File: src/rtl/apb2axi_issue_sched.sv
// rtl/apb2axi_issue_sched.sv - round-robin issue scheduler from directory PENDING tags to AXI front-ends
// Optional write priority: define APB2AXI_SCHED_WR_PRIO_EN.
module apb2axi_issue_sched #(
    parameter  int NUM_TAGS   = 16,
    parameter  int MAX_OUT_RD = 8,
    parameter  int MAX_OUT_WR = 8,
    localparam int TAG_W      = (NUM_TAGS > 1) ? $clog2(NUM_TAGS) : 1
) (
    input  logic                pclk,
    input  logic                presetn,
    input  logic                sched_en,
    input  logic [NUM_TAGS-1:0] pending_vec,
    input  logic [NUM_TAGS-1:0] is_write_vec,
    output logic                issue_valid,
    input  logic                issue_ready,
    output logic [TAG_W-1:0]    issue_tag,
    output logic                issue_is_write,
    output logic                dir_issued_valid,
    input  logic                rd_done_valid,
    input  logic                wr_done_valid,
    output logic [7:0]          out_rd_cnt,
    output logic [7:0]          out_wr_cnt,
    output logic                cnt_err
);

    typedef enum logic [0:0] {S_IDLE, S_ISSUE} state_t;

    localparam logic [7:0] MAX_RD_C = 8'(MAX_OUT_RD);
    localparam logic [7:0] MAX_WR_C = 8'(MAX_OUT_WR);

    state_t             state_q, state_d;
    logic [TAG_W-1:0]   rr_ptr_q, rr_ptr_d;
    logic [TAG_W-1:0]   issue_tag_q, issue_tag_d;
    logic               issue_is_write_q, issue_is_write_d;
    logic [7:0]         out_rd_cnt_q, out_rd_cnt_d;
    logic [7:0]         out_wr_cnt_q, out_wr_cnt_d;
    logic               cnt_err_q, cnt_err_d;

    logic [NUM_TAGS-1:0] elig;
    logic [NUM_TAGS-1:0] cand;
    logic                rd_ok, wr_ok;
    logic                pick_found;
    logic [TAG_W-1:0]    pick_tag;
    logic [TAG_W-1:0]    scan_idx;
    int                  scan_sum;
    logic                hs, hs_rd, hs_wr;

    assign rd_ok = (out_rd_cnt_q < MAX_RD_C);
    assign wr_ok = (out_wr_cnt_q < MAX_WR_C);
    assign elig  = pending_vec & ((is_write_vec & {NUM_TAGS{wr_ok}}) |
                                  (~is_write_vec & {NUM_TAGS{rd_ok}}));

`ifdef APB2AXI_SCHED_WR_PRIO_EN
    assign cand = (|(elig & is_write_vec)) ? (elig & is_write_vec) : (elig & ~is_write_vec);
`else
    assign cand = elig;
`endif

    // First candidate at or after rr_ptr, wrapping modulo NUM_TAGS.
    always_comb begin
        pick_found = 1'b0;
        pick_tag   = '0;
        scan_sum   = 0;
        scan_idx   = '0;
        for (int i = 0; i < NUM_TAGS; i++) begin
            scan_sum = int'(rr_ptr_q) + i;
            if (scan_sum >= NUM_TAGS) begin
                scan_sum = scan_sum - NUM_TAGS;
            end
            scan_idx = TAG_W'(scan_sum);
            if (!pick_found && cand[scan_idx]) begin
                pick_found = 1'b1;
                pick_tag   = scan_idx;
            end
        end
    end

    assign hs    = (state_q == S_ISSUE) & issue_ready;
    assign hs_rd = hs & ~issue_is_write_q;
    assign hs_wr = hs & issue_is_write_q;

    always_comb begin
        state_d          = state_q;
        rr_ptr_d         = rr_ptr_q;
        issue_tag_d      = issue_tag_q;
        issue_is_write_d = issue_is_write_q;
        case (state_q)
            S_IDLE: begin
                if (sched_en && pick_found) begin
                    state_d          = S_ISSUE;
                    issue_tag_d      = pick_tag;
                    issue_is_write_d = is_write_vec[pick_tag];
                end
            end
            S_ISSUE: begin
                if (issue_ready) begin
                    state_d  = S_IDLE;
                    rr_ptr_d = (issue_tag_q == TAG_W'(NUM_TAGS - 1)) ? '0 : issue_tag_q + 1'b1;
                end
            end
            default: state_d = S_IDLE;
        endcase
    end

    // A done in the same cycle as a handshake cancels it; underflow saturates at 0.
    always_comb begin
        out_rd_cnt_d = out_rd_cnt_q;
        out_wr_cnt_d = out_wr_cnt_q;
        cnt_err_d    = cnt_err_q;
        if (hs_rd && !rd_done_valid) begin
            out_rd_cnt_d = out_rd_cnt_q + 8'd1;
        end else if (!hs_rd && rd_done_valid) begin
            if (out_rd_cnt_q != 8'd0) out_rd_cnt_d = out_rd_cnt_q - 8'd1;
            else                      cnt_err_d    = 1'b1;
        end
        if (hs_wr && !wr_done_valid) begin
            out_wr_cnt_d = out_wr_cnt_q + 8'd1;
        end else if (!hs_wr && wr_done_valid) begin
            if (out_wr_cnt_q != 8'd0) out_wr_cnt_d = out_wr_cnt_q - 8'd1;
            else                      cnt_err_d    = 1'b1;
        end
    end

    always_ff @(posedge pclk or negedge presetn) begin
        if (!presetn) begin
            state_q          <= S_IDLE;
            rr_ptr_q         <= '0;
            issue_tag_q      <= '0;
            issue_is_write_q <= 1'b0;
            out_rd_cnt_q     <= 8'd0;
            out_wr_cnt_q     <= 8'd0;
            cnt_err_q        <= 1'b0;
        end else begin
            state_q          <= state_d;
            rr_ptr_q         <= rr_ptr_d;
            issue_tag_q      <= issue_tag_d;
            issue_is_write_q <= issue_is_write_d;
            out_rd_cnt_q     <= out_rd_cnt_d;
            out_wr_cnt_q     <= out_wr_cnt_d;
            cnt_err_q        <= cnt_err_d;
        end
    end

    assign issue_valid      = (state_q == S_ISSUE);
    assign issue_tag        = issue_tag_q;
    assign issue_is_write   = issue_is_write_q;
    assign dir_issued_valid = hs;
    assign out_rd_cnt       = out_rd_cnt_q;
    assign out_wr_cnt       = out_wr_cnt_q;
    assign cnt_err          = cnt_err_q;

endmodule
File: config.mk
export PLATFORM = asap7
export DESIGN_NAME = apb2axi_issue_sched
export DESIGN_NICKNAME = d
export VERILOG_FILES = /design/src/rtl/apb2axi_issue_sched.sv
export SDC_FILE = /design/constraint.sdc
export NUM_CORES = 1
export LEC_CHECK = 0
export BUFFER_PORTS_ARGS = -buffer_cell BUFx2_ASAP7_75t_R
export CAP_MARGIN = 15
export CORE_MARGIN = 1
export CORE_UTILIZATION = 34
export CORNER = TC
export DETAILED_ROUTE_END_ITERATION = 6
export SETUP_SLACK_MARGIN = 40.0
export SYNTH_ARGS = -nofsm -noshare
export SYNTH_HDL_FRONTEND = slang
export SYNTH_SLANG_ARGS = --single-unit
File: constraint.sdc
# times in ps, capacitances in fF
create_clock -name pclk -period 691 [get_ports pclk]
set_input_delay 103.65 -clock pclk [delete_from_list [all_inputs] [get_ports pclk]]
set_output_delay 103.65 -clock pclk [all_outputs]
set_load 1 [all_outputs]
==> impl_metrics.json, run 1 <==
{
  "netlist_top_cells_area": "DFFASRHQNx1 16%, AND2x2 10%, AOI221x1 5.7%",
  "io_pins": 62,
  "whs_ps": 59.86,
  "drtIter0Drc": 225,
  "cp_top_family": "simple AND/OR/NAND/NOR gates",
  "setup_viol": 0,
  "die_w_um": 15.78,
  "setup_tns_ps": 0,
  "vias_per_cell": 7.940,
  "critPathKind": "reg -> reg",
  "ys_warn_count": 1,
  "synth.most_common_cell": "AND2x2",
  "first_pass_iters": 4,
  "ys_seq_area_share_pct": 15.84,
  "synth-main-ff-cell": "DFFASRHQNx1",
  "path_depth": 16,
  "nFillCells": 921,
  "layout-drive-gt1-share_pct": 42.06,
  "path_buf_inv": 2,
  "busiest_layer": "M2",
  "core_area_sq_um": 185.2,
  "dp_cells": 726,
  "grt_max_degree": 28,
  "fmax_mhz": 1561,
  "reg2reg_depth": 16,
  "clock_path_buffers": 2,
  "row_count": 50,
  "drt_wl_total_um": 1763,
  "hp-class": "in -> async",
  "ctsRootBufferMaster": "BUFx4",
  "ys_ff_latch": 27,
  "fin_crit_ps": 640.7,
  "path_max_fanout": 9,
  "outcome": "finished clean",
  "place_hpwl_um": 1451,
  "grt_util_m2_pct": 19.38,
  "wire_per_inst_um": 2.354,
  "start_util_pct": 34.89,
  "cts_buffers": 3,
  "final_hold_viol_count": 0,
  "cts_tree": "built",
  "syn_avg_cell_area_sq_um": 0.1181,
  "rsz0062_at_grt": "false",
  "yosys.area.top_type_share_pct": 15.84,
  "final_cells": 749,
  "clock_latency_ps": 55,
  "endpoint_kind": "register",
  "tightest_slew_ps": 124.9,
  "ff2ff_setup_slack_ps": 50,
  "cp_common_cell": "AO21x1",
  "syn_inst": 547,
  "place.gp.congestion": 0.6287,
  "grt_pass1_vias": 5278,
  "required_ps": 730,
  "nNetsFinal": 696,
  "num_vias": 5947,
  "cp_slowest_cell": "DFFASRHQNx1",
  "async_flop_share_pct": 100.0,
  "port_buffers": 61,
  "dieArea_sq_um": 249.1,
  "cp_cell_sequence": "AND5x2, BUFx3, AO32x1, AO221x1, AND3x1, OR3x1, OR5x2, OR4x2, AO21x1, AND4x2, BUFx6f, AND2x2, AO21x1, AO21x1, AOI21x1, AO221x1",
  "final_antenna_net_count": 0,
  "syn2layout_area_growth_pct": 15.93,
  "synth_common_cells": "74 x AND2x2, 61 x INVx1, 34 x NOR2x1, 31 x NAND2x1, 27 x DFFASRHQNx1",
  "start_kind": "register",
  "slew_viol_final": 0,
  "grtUsageTotal_pct": 8.272,
  "drc": 0,
  "holdBufCountCts": 0,
  "crit_arrival_ps": 680,
  "gr-usage-m3_pct": 17.64,
  "period_share_pct": 92.72,
  "grt_pass1_wl_um": 2699,
  "clock_sinks": 27,
  "diodes": 0,
  "synth_top_area_cell": "DFFASRHQNx1",
  "ctsHtreeMaxLevel": 1,
  "path_clk_slew_ps": 29,
  "critPathCapture": "issue_is_write$_DFFE_PN0P_",
  "gr-total-overflow": 0,
  "syn_area_sq_um": 64.60,
  "chipHeight_um": 15.78,
  "worstSetupStartpoint": "out_rd_cnt[4]$_DFFE_PN0P_",
  "slew_headroom_pct": 60.96,
  "synth_cell_type_count": 44,
  "r2r_start": "out_rd_cnt[4]$_DFFE_PN0P_",
  "regToRegEndpoint": "issue_is_write$_DFFE_PN0P_",
  "cap_violations": 0,
  "fin_skew_ps": 2.967,
  "grt_util_m4_pct": 1.813,
  "critical_path.max_stage_delay_ps": 70
}
final cells by class:
class	count	area, sq um	share of cell area [%]
Timing Repair Buffer	97	7.829	10.45
Tie cell	27	1.181	1.577
Tap cell	100	2.916	3.893
Multi-Input combinational cell	431	49.43	65.99
Inverter	63	2.799	3.738
Clock buffer	4	0.5103	0.6813
Sequential cell	27	10.24	13.67
registers in the layout, summed over array words and instances, names as in the netlist:
| name | cells |
|---|---|
| issue_tag | 4 |
| out_wr_cnt | 8 |
| issue_is_write | 1 |
| issue_valid | 1 |
| cnt_err | 1 |
| rr_ptr_q | 4 |
| out_rd_cnt | 8 |
routing by layer:
metal | share of wire, % | wire, um
M3 | 51 | 895
M4 | 11 | 198
M5 | 1.8 | 31
M2 | 36 | 637
M6 | 0 | 0
M7 | 0 | 0
worst reg2reg max path, stage delays in order, from the launching register on:
cell and delay (ps):
DFFASRHQNx1 70, AND5x2 42, BUFx3 26, AO32x1 49
AO221x1 47, AND3x1 32, OR3x1 35, OR5x2 69
OR4x2 58, AO21x1 26, AND4x2 33, BUFx6f 35
AND2x2 20, AO21x1 21, AO21x1 23, AOI21x1 12
AO221x1 27
cell usage in the layout, fill, tap and decap left out, types with 5 or more instances in the layout:
master,netlist,routed
AND2x2,74,74
INVx1,61,61
BUFx2,20,61
NOR2x1,34,34
BUFx3,0,32
NAND2x1,31,31
DFFASRHQNx1,27,27
TIEHIx1,1,27
OA21x2,26,26
AO21x1,25,25
AO32x1,23,23
AO221x1,23,23
OR3x1,19,19
AND3x1,19,18
AOI221x1,18,18
XNOR2x2,17,17
OR2x2,15,15
OA211x2,13,13
AOI21x1,11,11
AO22x1,9,9
OAI21x1,8,8
FAx1,8,8
OR4x1,7,7
AND4x1,6,6
AOI211x1,6,6
OA33x2,5,5
AO211x2,5,5
AOI22x1,5,5
what timing repair did:
item | in CTS | in global routing
setup endpoints to repair | 1 | 1
setup buffers | 6 | 13
pin swaps | 0 | 10
gates resized for setup | 1 | 3
logic make-up after synthesis:
logic type / Yosys count / share of synthesized area (%)
other: 1 / 0.06770
and+or+nand+nor: 219 / 31.32
DFF: 27 / 15.84
xor gates and xnor gates: 19 / 4.717
adders and majority gates: 8 / 2.528
buffers and inverters: 88 / 7.628
AOI/OAI and AO/OA: 185 / 37.89
stage by stage:
step / worst slack [ps] / util [%] / instance area (sq um)
2_1_floorplan: 78.31 / - / 65.74
3_3_place_gp: 28.38 / 39.17 / 72.52
3_5_place_dp: 24.25 / 39.17 / 72.52
4_1_cts: 43.26 / 39.73 / 73.57
5_1_grt: 40.04 / 40.45 / 74.90
6_report: 50.32 / 40.45 / 74.90
worst min path at each step:
| stage | start | to | slack [ps] |
|---|---|---|---|
| final | presetn | out_rd_cnt[4]$_DFFE_PN0P_ | 60 |
| after global routing | issue_ready | issue_valid$_DFF_PN0_ | 61 |
| after CTS | issue_ready | issue_valid$_DFF_PN0_ | 61 |
| after detailed placement | issue_valid$_DFF_PN0_ | issue_valid$_DFF_PN0_ | 66 |
| after global placement | issue_valid$_DFF_PN0_ | issue_valid$_DFF_PN0_ | 66 |
| after floorplan | issue_valid$_DFF_PN0_ | issue_valid$_DFF_PN0_ | 60 |
Power of run 1 is left out: the tool's default activity adds up to more than one toggle a clock period on the data nets, which glitch-free logic cannot reach.
==> run 2, diff against run 1 <==
Settings changed: ABC_AREA from default to 1.
==> impl_metrics.json, run 2 <==
{
  "outcome": "finished clean",
  "layout-drive-gt1-share_pct": 27.67,
  "gr-total-overflow": 0,
  "reg2reg_depth": 26,
  "mostFrequentLayoutCell": "OAI21x1",
  "dp_cells": 764,
  "hp-class": "in -> async",
  "cap_violations": 0,
  "fmax_mhz": 1581,
  "clock_sinks": 27,
  "drc": 0,
  "final-seq-area_sq_um": 10.24,
  "ys_seq_area_share_pct": 15.41,
  "clock_path_buffers": 2,
  "synth.most_common_cell": "OAI21x1",
  "slew_headroom_pct": 60.24,
  "syn2layout_area_growth_pct": 17.87,
  "first_pass_iters": 3,
  "place_hpwl_um": 1393,
  "core_area_sq_um": 191.8,
  "final_cells": 803,
  "multi_input_area_sq_um": 50.39,
  "dp_slack_ps": 0.08338,
  "diodes": 0,
  "dieArea_sq_um": 255.2,
  "synth_top_area_cell": "DFFASRHQNx1",
  "cts_tree": "built",
  "whs_ps": 63.71,
  "drtIter0Drc": 98,
  "fin_skew_ps": 3.351,
  "final_antenna_net_count": 0,
  "cts_buffers": 3,
  "drt_wl_total_um": 1622,
  "netlist_top_cells_area": "DFFASRHQNx1 15%, OAI21x1 14%, AOI21x1 11%",
  "row_count": 51,
  "ys_ff_latch": 27,
  "ys_warn_count": 1,
  "io_pins": 62,
  "tightest_slew_ps": 127.2,
  "syn_area_sq_um": 66.41,
  "ctsRootBufferMaster": "BUFx4",
  "period_share_pct": 91.54,
  "final_cell_mix": "82 x OAI21x1, 73 x INVx1, 62 x AOI21x1, 62 x BUFx2, 61 x NOR2x1",
  "endpoint_kind": "register",
  "async_flop_share_pct": 100.0,
  "ctsHtreeMaxLevel": 1,
  "synth-main-ff-cell": "DFFASRHQNx1",
  "critPathKind": "reg -> reg",
  "num_vias": 5431,
  "synth_cell_type_count": 43,
  "required_ps": 729,
  "syn_inst": 582,
  "clock_latency_ps": 55,
  "path_max_fanout": 11,
  "wire_per_inst_um": 2.020,
  "setup_ws_ps": 58.49,
  "start_util_pct": 34.62,
  "grt_pass1_vias": 5071,
  "grt_pass1_wl_um": 2579,
  "path_clk_slew_ps": 28,
  "synth_common_cells": "82 x OAI21x1, 79 x INVx1, 63 x NOR2x1, 62 x AOI21x1, 52 x NAND2x1",
  "vias_per_cell": 6.763,
  "slew_viol_final": 0,
  "die_w_um": 15.98,
  "setup_viol": 0,
  "port_buffers": 61,
  "yosys.area.top_type_share_pct": 15.41,
  "cp_slowest_cell": "DFFASRHQNx1",
  "start_kind": "register",
  "cp_common_cell": "AOI21x1",
  "rsz0062_at_grt": "true",
  "setup_tns_ps": 0,
  "grtUsageTotal_pct": 7.688,
  "fin_crit_ps": 632.5,
  "nNetsFinal": 748,
  "holdBufCountCts": 0,
  "crit_arrival_ps": 670,
  "final_hold_viol_count": 0,
  "syn_avg_cell_area_sq_um": 0.1141,
  "nFillCells": 1009,
  "grt_max_degree": 28,
  "critical_path.max_stage_delay_ps": 78,
  "chipHeight_um": 15.98,
  "place.gp.congestion": 0.5887
}
[run 2: worst paths after layout]
kind | startpoint | endpoint | slack, ps
min | presetn | out_wr_cnt[5]$_DFFE_PN0P_ | 64
max | out_wr_cnt[5]$_DFFE_PN0P_ | issue_is_write$_DFFE_PN0P_ | 58
min in group pclk | cnt_err$_DFF_PN0_ | cnt_err$_DFF_PN0_ | 71
min reg2reg | cnt_err$_DFF_PN0_ | cnt_err$_DFF_PN0_ | 71
max reg2reg | out_wr_cnt[5]$_DFFE_PN0P_ | issue_is_write$_DFFE_PN0P_ | 58
max in group asynchronous | presetn | out_rd_cnt[0]$_DFFE_PN0P_ | 598
[run 2: what timing repair did]
action                     4_1_cts  5_1_grt
setup endpoints to repair        6        2
setup buffers                   10       25
gates resized for setup         16        7
pin swaps                        6       18
[run 2: per-layer routing]
layer | share of wire (%) | track usage [%] | wire length [um]
M2 | 37 | 17.43 | 598
M3 | 52 | 16.64 | 849
M4 | 8.6 | 1.573 | 140
M5 | 2.0 | 1.271 | 33
M6 | 0 | 0 | 0
M7 | 0 | 0 | 0
[run 2: cells by family after synthesis]
logic type | after synthesis | share of synthesized area [%]
simple gates | 216 | 33.87
compound gates | 209 | 35.24
buf+inv | 105 | 9.089
flops | 27 | 15.41
xor+xnor | 16 | 3.864
fa+ha+maj | 8 | 2.459
other cells | 1 | 0.06586
[run 2: cell type report]
class                   count  area share (%)
inverters                  84           5.010
repair buffers            110           11.75
well taps                 102           3.800
flip-flops and latches     27           13.08
multi-input cells         449           64.37
tie cells                  27           1.509
clock buffers               4          0.4843
[run 2: worst max-delay path, delay by kind of cell, from the launching register on]
family | cells | cell delay [ps]
AOI/OAI and AO/OA | 9 | 145
buffers and inverters | 3 | 74
DFF | 1 | 78
and+or+nand+nor | 14 | 307
[run 2: metrics by stage]
| step | area [sq um] | utilization (%) |
|---|---|---|
| after global routing | 78.28 | 40.80 |
| final | 78.28 | 40.80 |
| after CTS | 75.68 | 39.45 |
| after global placement | 73.99 | 38.57 |
| after detailed placement | 73.99 | 38.57 |
| after floorplan | 67.55 | - |
Power of run 2 is left out for the same reason.
==> run 3, diff against run 2 <==
Settings changed: ABC_AREA 1 to 0, CORE_UTILIZATION 34 to 60, PLACE_DENSITY from default to 0.83.
==> impl_metrics.json, run 3 (synthesized netlist as in run 1, its figures left out) <==
{
  "die_w_um": 12.38,
  "cts_tree": "built",
  "wl_m3_um": 818,
  "vias_per_cell": 8.233,
  "crit_arrival_ps": 688,
  "fmax_mhz": 1546,
  "core_area_sq_um": 105.8,
  "cap_violations": 0,
  "clock_path_buffers": 2,
  "dieArea_sq_um": 153.2,
  "slew_viol_final": 0,
  "grtUsageTotal_pct": 12.29,
  "tightest_slew_ps": 146.6,
  "path_clk_slew_ps": 48,
  "setup_tns_ps": 0,
  "final_hold_viol_count": 0,
  "required_ps": 732,
  "ctsHtreeMaxLevel": 1,
  "syn2layout_area_growth_pct": 13.90,
  "start_util_pct": 61.05,
  "row_count": 38,
  "layout-drive-gt1-share_pct": 41.03,
  "critPathKind": "reg -> reg",
  "dr_wl_m4_um": 241,
  "clock_latency_ps": 53,
  "place_hpwl_um": 1283,
  "slew_headroom_pct": 54.18,
  "dp_cells": 696,
  "first_pass_iters": 4,
  "grt_max_degree": 29,
  "setup_viol": 0,
  "start_kind": "register",
  "place.gp.congestion": 0.6230,
  "worstSetupStartpoint": "out_rd_cnt[4]$_DFFE_PN0P_",
  "wl_m2_um": 527,
  "hp-class": "in -> reg",
  "final_antenna_net_count": 0,
  "drtIter0Drc": 203,
  "ctsRootBufferMaster": "BUFx2",
  "drt_wl_total_um": 1641,
  "chipHeight_um": 12.38,
  "io_pins": 62,
  "rsz0062_at_grt": "false",
  "grt_pass1_wl_um": 2473,
  "port_buffers": 61,
  "nNetsFinal": 688,
  "clock_sinks": 27,
  "path_max_fanout": 8,
  "holdBufCountCts": 0,
  "outcome": "finished clean",
  "drc": 0,
  "gr-total-overflow": 0,
  "diodes": 0,
  "r2r_start": "out_rd_cnt[4]$_DFFE_PN0P_",
  "min-delay-start": "issue_ready",
  "num_vias": 5903,
  "fin_skew_ps": 5.763,
  "final_cell_mix": "73 x AND2x2, 64 x BUFx2, 61 x INVx1, 34 x NOR2x1, 31 x NAND2x1",
  "grt_pass1_vias": 5257,
  "endpoint_kind": "register",
  "final_cells": 717,
  "mostFrequentLayoutCell": "AND2x2",
  "wire_per_inst_um": 2.289,
  "nFillCells": 546,
  "cts_buffers": 3,
  "period_share_pct": 93.59,
  "fin_crit_ps": 646.7
}
run 3: changes by cell type in the layout (fill, tap and decap cells not counted), moves of 14 or more:
| cell | before | now |
|---|---|---|
| OA21x2 | 12 | 26 |
| AOI221x1 | 1 | 18 |
| BUFx3 | 42 | 23 |
| AO32x1 | 2 | 23 |
| NOR2x1 | 61 | 34 |
| AO21x1 | 41 | 25 |
| AOI21x1 | 62 | 11 |
| OAI21x1 | 82 | 8 |
| AO221x1 | 5 | 23 |
| AND2x2 | 18 | 73 |
| XNOR2x2 | 1 | 17 |
| NAND2x1 | 51 | 31 |
run 3: worst paths after layout:
kind / to / slack [ps] / cells after the start
max: issue_is_write$_DFFE_PN0P_ / 44 / 17
min reg2reg: issue_valid$_DFF_PN0_ / 61 / 1
min in group asynchronous: out_wr_cnt[0]$_DFFE_PN0P_ / 60 / 1
max reg2reg: issue_is_write$_DFFE_PN0P_ / 44 / 17
min: issue_valid$_DFF_PN0_ / 59 / 2
max in group asynchronous: issue_tag[0]$_DFFE_PN0P_ / 598 / 1
run 3: layout make-up:
type | instances | area, sq um | share of cell area (%)
Timing Repair Buffer | 86 | 6.721 | 9.134
Tap cell | 76 | 2.216 | 3.012
Tie cell | 27 | 1.181 | 1.605
Multi-Input combinational cell | 434 | 50.01 | 67.96
Sequential cell | 27 | 10.24 | 13.91
Inverter | 63 | 2.799 | 3.804
Clock buffer | 4 | 0.4228 | 0.5746
run 3: routing by layer:
metal	global-route usage, %	part of all wire [%]	vias to the layer above
M1	-	-	2182
M2	27.69	32	3090
M3	26.10	50	556
M4	3.158	15	75
M5	2.559	3.2	0
M6	0	0	0
M7	0	0	-
run 3: critical path, cell delays in order, from the launching register on:
cell	delay, ps
DFFASRHQNx1	88
AND5x2	50
AO32x1	43
BUFx3	25
AO221x1	31
AND4x2	27
AO211x2	32
OR5x1	56
BUFx3	24
OR4x1	44
AO32x1	37
AND4x2	31
BUFx4f	31
AND2x2	22
AO21x1	24
AO21x1	24
AOI21x1	12
AO221x1	27
run 3: through the flow:
stage	instance area, sq um	hold slack [ps]	util, %	setup WS [ps]
after global placement	71.24	62.63	67.32	39.58
final	73.59	58.50	69.54	44.31
after CTS	72.16	58.50	68.19	40.36
after floorplan	65.74	60.11	-	78.31
after detailed placement	71.24	63.28	67.32	33.72
after global routing	73.59	57.49	69.54	36.62
run 3: repair_timing:
| item | in CTS | in global routing |
|---|---|---|
| gates cloned | 0 | 3 |
| gates resized for setup | 0 | 5 |
| setup buffers | 5 | 9 |
| hold endpoints to repair | 0 | 0 |
| setup endpoints to repair | 1 | 1 |
| pin swaps | 0 | 7 |
Power of run 3 is left out for the same reason.
